### config.mk
export PLATFORM = asap7
export DESIGN_NAME = strobe_cmd_queue
export DESIGN_NICKNAME = d
export VERILOG_FILES = /design/src/rtl/strobe_cmd_pkg.sv /design/src/rtl/strobe_cmd_queue.sv
export SDC_FILE = /design/constraint.sdc
export NUM_CORES = 1
export LEC_CHECK = 0
export ABC_AREA = 1
export BUFFER_PORTS_ARGS = -buffer_cell BUFx2_ASAP7_75t_R
export CAP_MARGIN = 20
export CORE_MARGIN = 2.5
export CORE_UTILIZATION = 54
export CORNER = WC
export CTS_BUF_LIST = BUFx16f_ASAP7_75t_R
export CTS_CLUSTER_SIZE = 16
export DETAILED_ROUTE_END_ITERATION = 12
export GPL_TIMING_DRIVEN = 0
export PLACE_DENSITY = 0.75
export SLEW_MARGIN = 30
export SYNTH_ARGS = -nofsm -noshare
export SYNTH_HDL_FRONTEND = slang
export SYNTH_SLANG_ARGS = --single-unit
export TNS_END_PERCENT = 30
### constraint.sdc
# times in ps, capacitances in fF
create_clock -name clk_i -period 370 [get_ports clk_i]
set_input_delay 74 -clock clk_i [delete_from_list [all_inputs] [get_ports clk_i]]
set_output_delay 74 -clock clk_i [all_outputs]
set_load 5 [all_outputs]
### src/rtl/strobe_cmd_pkg.sv
// Shared constants for the strobe command queue and the register block that reads it back.
package strobe_cmd_pkg;

  localparam int unsigned DefDataWidth = 1;
  localparam int unsigned DefDepth     = 4;

  // Occupancy must represent 0..depth inclusive, hence one extra bit over the pointer.
  function automatic int unsigned cnt_width(input int unsigned depth);
    return $clog2(depth) + 1;
  endfunction

endpackage

### src/rtl/strobe_cmd_queue.sv
// Queues single-cycle register write strobes as commands and presents them first-word-fall-through
// over valid/ready, with occupancy readback and a sticky drop flag.
module strobe_cmd_queue
  import strobe_cmd_pkg::*;
#(
  parameter int unsigned DATA_WIDTH = DefDataWidth,
  parameter int unsigned DEPTH      = DefDepth,
  localparam int unsigned PtrW      = $clog2(DEPTH),
  localparam int unsigned CntW      = cnt_width(DEPTH)
) (
  input  logic                  clk_i,
  input  logic                  rst_n_i,
  input  logic                  wr_i,
  input  logic [DATA_WIDTH-1:0] dat_i,
  output logic                  cmd_valid_o,
  output logic [DATA_WIDTH-1:0] cmd_data_o,
  input  logic                  cmd_ready_i,
  output logic [CntW-1:0]       count_o,
  output logic                  full_o,
  output logic                  overflow_o,
  input  logic                  ovf_clr_i
);

  if (DEPTH < 2 || (DEPTH & (DEPTH - 1)) != 0) begin : g_depth_check
    $error("DEPTH must be a power of two and at least 2");
  end

  logic [PtrW-1:0]       wr_ptr_q, wr_ptr_d;
  logic [PtrW-1:0]       rd_ptr_q, rd_ptr_d;
  logic [CntW-1:0]       count_q, count_d;
  logic                  ovf_q, ovf_d;
  logic [DATA_WIDTH-1:0] mem_q [DEPTH];

  logic empty, full, push, pop, drop;

  always_comb begin
    empty = (count_q == '0);
    full  = (count_q == CntW'(DEPTH));
    // A pop frees the slot a same-cycle push needs, so a full queue still accepts.
    pop   = !empty && cmd_ready_i;
    push  = wr_i && (!full || pop);
    drop  = wr_i && full && !pop;

    wr_ptr_d = wr_ptr_q;
    rd_ptr_d = rd_ptr_q;
    count_d  = count_q;
    ovf_d    = ovf_q;

    if (push) wr_ptr_d = wr_ptr_q + 1'b1;
    if (pop)  rd_ptr_d = rd_ptr_q + 1'b1;

    case ({push, pop})
      2'b10:   count_d = count_q + 1'b1;
      2'b01:   count_d = count_q - 1'b1;
      default: count_d = count_q;
    endcase

    // Drop takes priority so software cannot lose a same-cycle overflow by clearing.
    if (drop) begin
      ovf_d = 1'b1;
    end else if (ovf_clr_i) begin
      ovf_d = 1'b0;
    end
  end

  always_ff @(posedge clk_i or negedge rst_n_i) begin
    if (!rst_n_i) begin
      wr_ptr_q <= '0;
      rd_ptr_q <= '0;
      count_q  <= '0;
      ovf_q    <= 1'b0;
    end else begin
      wr_ptr_q <= wr_ptr_d;
      rd_ptr_q <= rd_ptr_d;
      count_q  <= count_d;
      ovf_q    <= ovf_d;
    end
  end

  always_ff @(posedge clk_i) begin
    if (push) begin
      mem_q[wr_ptr_q] <= dat_i;
    end
  end

  assign cmd_valid_o = !empty;
  assign cmd_data_o  = empty ? '0 : mem_q[rd_ptr_q];
  assign count_o     = count_q;
  assign full_o      = full;
  assign overflow_o  = ovf_q;

endmodule

==> results_dict.tcl <==
set metrics [dict create \
    dp_hpwl_um 135 \
    fmax_ghz 2.71 \
    cts_tree "built" \
    pwr-share-comb 0.487 \
    worst_pin_slew_ps 98.1 \
    skew_ps 1.64 \
    drt_pre_antenna_iters 2 \
    cts_hold_buf 0 \
    grt_pass1_vias 625 \
    p_clk_frac 0.234 \
    report.final.slew_viol_count 0 \
    p_sw_w 0.0000902 \
    ys_seq_area_frac 0.421 \
    dieArea_um2 86.4 \
    fp.dieH_um 9.30 \
    clk_path_buf_depth 2 \
    grt_max_degree 9 \
    drv_cap 0 \
    period_share 0.999 \
    layout.cells.non_filler 132 \
    yosys.area.top_type_share 0.304 \
    internal_power_w 0.000155 \
    cts-root-buf "BUFx16f" \
    dr_total_vias 650 \
    clk_latency_ps 48 \
    crit_path_frequent_cell "AO21x1" \
    drt_wl_total_um 175 \
    synth_cells 73 \
    setup_viol 0 \
    worst_setup_path_end_kind "output pin" \
    wl_per_cell_um 1.33 \
    final_layout_size_suffix_gt1_frac 0.392 \
    via_per_inst 4.92 \
    fin_util 0.791 \
    synth.area.top_cells "DFFASRHQNx1, DFFHQNx1, NOR2x1, NAND2x1, XOR2x2" \
    placementRows 15 \
    timing_hold_violations_final 0 \
    netlist_area_um2 9.97 \
    ys_ff_latch 12 \
    port_buffers 12 \
    path_class "reg -> out" \
    setup_tns_ps 0 \
    nets 109 \
    cts_buffers 3 \
    cts_max_level 1 \
    place_inst 122 \
    grt_pass1_wl_um 278 \
    slew_headroom 0.694 \
    crit_path_cell_trace "INVx1 -> AO21x1 -> AO21x1 -> AOI21x1 -> BUFx3" \
    fin_crit_ps 370 \
    hold_path_class "in -> async" \
    core-area_um2 17.1 \
    drtIter0Drc 17 \
    syn2layout_area_growth_pct 35.2 \
    power.leakage_nw 135 \
    die_x_um 9.30 \
    drc 0 \
    start_util 0.585 \
    track_usage 0.0247 \
    ys_warn_count 1 \
    swShare 0.368 \
    place.gp.congestion 0.496 \
    worstPathMaxFanout 4 \
    postRouteAntennaNets 0 \
    status "finished, final reports clean" \
    grt.overflow.total 0 \
    p_per_area_nw_per_um2 18200 \
    cp.depth 5 \
    clk_pin_slew_ps 12 \
    place_ws_ps 2.82 \
    critical-path-slowest-cell "DFFASRHQNx1" \
    r2r_cells 7 \
    synth.avg_cell_area_um2 0.137 \
    cp_num_buf_inv 2 \
    cp-start-kind "flip-flop" \
    yosysTopAreaCell "DFFASRHQNx1" \
    rsz0062_at_grt "true" \
    crit_family "flip-flops" \
    io_pins 13 \
    fin_ws_ps 0.487 \
    diodes 0 \
    worst_ep_arrival_time_ps 296 \
    cts.sinks 12 \
    vdd_ir_drop_max_mv 9.99 \
    seqPwrFrac 0.280 \
    synth_cell_type_count 22 \
    critPathRequiredTime_ps 296 \
    max_stage_delay_ps 97 \
]
layout by cell type, fill, tap and decap left out, types with 2 or more instances in the layout:
cell type,instances
TIEHIx1,8
AO21x1,4
INVx1,11
NAND2x2,2
AND2x2,5
DFFASRHQNx1,8
BUFx2,18
NOR2x1,9
XOR2x2,4
AO21x2,3
DFFHQNx1,4
XOR2x1,2
OAI21x1,2
AOI21x1,2
NAND2x1,8
BUFx16f,3
NOR2x2,2
cells in the mapped netlist:
library cell  number
INVx3              1
XOR2x1             2
NAND2x2            2
NOR2x2             2
INVx1             10
AND2x2             5
INVx2              1
AO32x1             1
AOI21x1            2
DFFHQNx1           4
OR4x1              1
AND3x1             1
TIEHIx1            1
NAND2x1            8
AO21x2             3
OAI21x1            2
BUFx2              1
NOR2x1             9
AO21x1             4
XOR2x2             4
NAND3x1            1
DFFASRHQNx1        8
final cells by class:
class,instances,area [um2]
well taps,30,0.875
flip-flops and latches,12,4.20
repair buffers,18,1.33
fillers,85,3.57
multi-input cells,47,5.09
tie cells,8,0.350
clock inverters,1,0.0437
plain buffers,1,0.0729
inverters,12,0.569
clock buffers,3,0.962
kinds of logic (layout without fill, tap and decap cells):
| kind of cell | count (synthesis) | count (layout) | share of synthesized area |
|---|---|---|---|
| buffers and inverters | 13 | 35 | 0.0643 |
| XOR/XNOR | 6 | 6 | 0.0994 |
| flip-flops | 12 | 12 | 0.421 |
| other | 1 | 8 | 0.00439 |
| AO/OA/AOI/OAI | 12 | 12 | 0.124 |
| AND/OR/NAND/NOR | 29 | 29 | 0.287 |
routing by layer:
metal	track usage	routed length, um
M2	0.0440	53
M6	0	0
M3	0.0501	89
M4	0.0190	24
M7	0	0
M5	0.00749	8
state kept, by name (all words and copies together), names as in the netlist:
register	cells
wr_ptr_q	2
overflow_o	1
rd_ptr_q	2
count_o	3
mem_q	4
worst paths after layout:
kind | slack, ps | startpoint | endpoint
setup / recovery | 0.5 | rd_ptr_q[1] | cmd_data_o
hold / removal | 27 | rst_n_i | count_o[0]
setup reg to reg | 10 | count_o[1] | mem_q[3]
max in group asynchronous | 329 | rst_n_i | wr_ptr_q[0]
min in group clk_i | 70 | dat_i | mem_q[3]
hold reg to reg | 76 | mem_q[3] | mem_q[3]
power by group through the flow:
| stage | clock network, W | logic, W | registers [W] |
|---|---|---|---|
| 5_1_grt | 0.0000590 | 0.000125 | 0.0000697 |
| 2_1_floorplan | 0 | 0.0000923 | 0.0000686 |
| 6_report | 0.0000572 | 0.000119 | 0.0000685 |
| 3_5_place_dp | 0 | 0.000109 | 0.0000704 |
| 3_3_place_gp | 0 | 0.000108 | 0.0000702 |
| 4_1_cts | 0.0000577 | 0.000113 | 0.0000697 |
stage by stage:
step / hold slack (ps) / instance area, um2 / total power, W
6_report: 26.5 / 13.5 / 0.000245
2_1_floorplan: 45.8 / 10.3 / 0.000161
3_3_place_gp: 77.1 / 12.0 / 0.000178
5_1_grt: 27.0 / 13.5 / 0.000254
3_5_place_dp: 77.0 / 12.0 / 0.000180
4_1_cts: 26.6 / 13.1 / 0.000240
timing repair:
item                                    4_1_cts  5_1_grt
gates resized for setup                       1        0
pin swaps                                     1        5
endpoints found under the setup margin        1        7
setup buffers                                 1        5
Note: power is estimated with default switching activity, not from simulation.
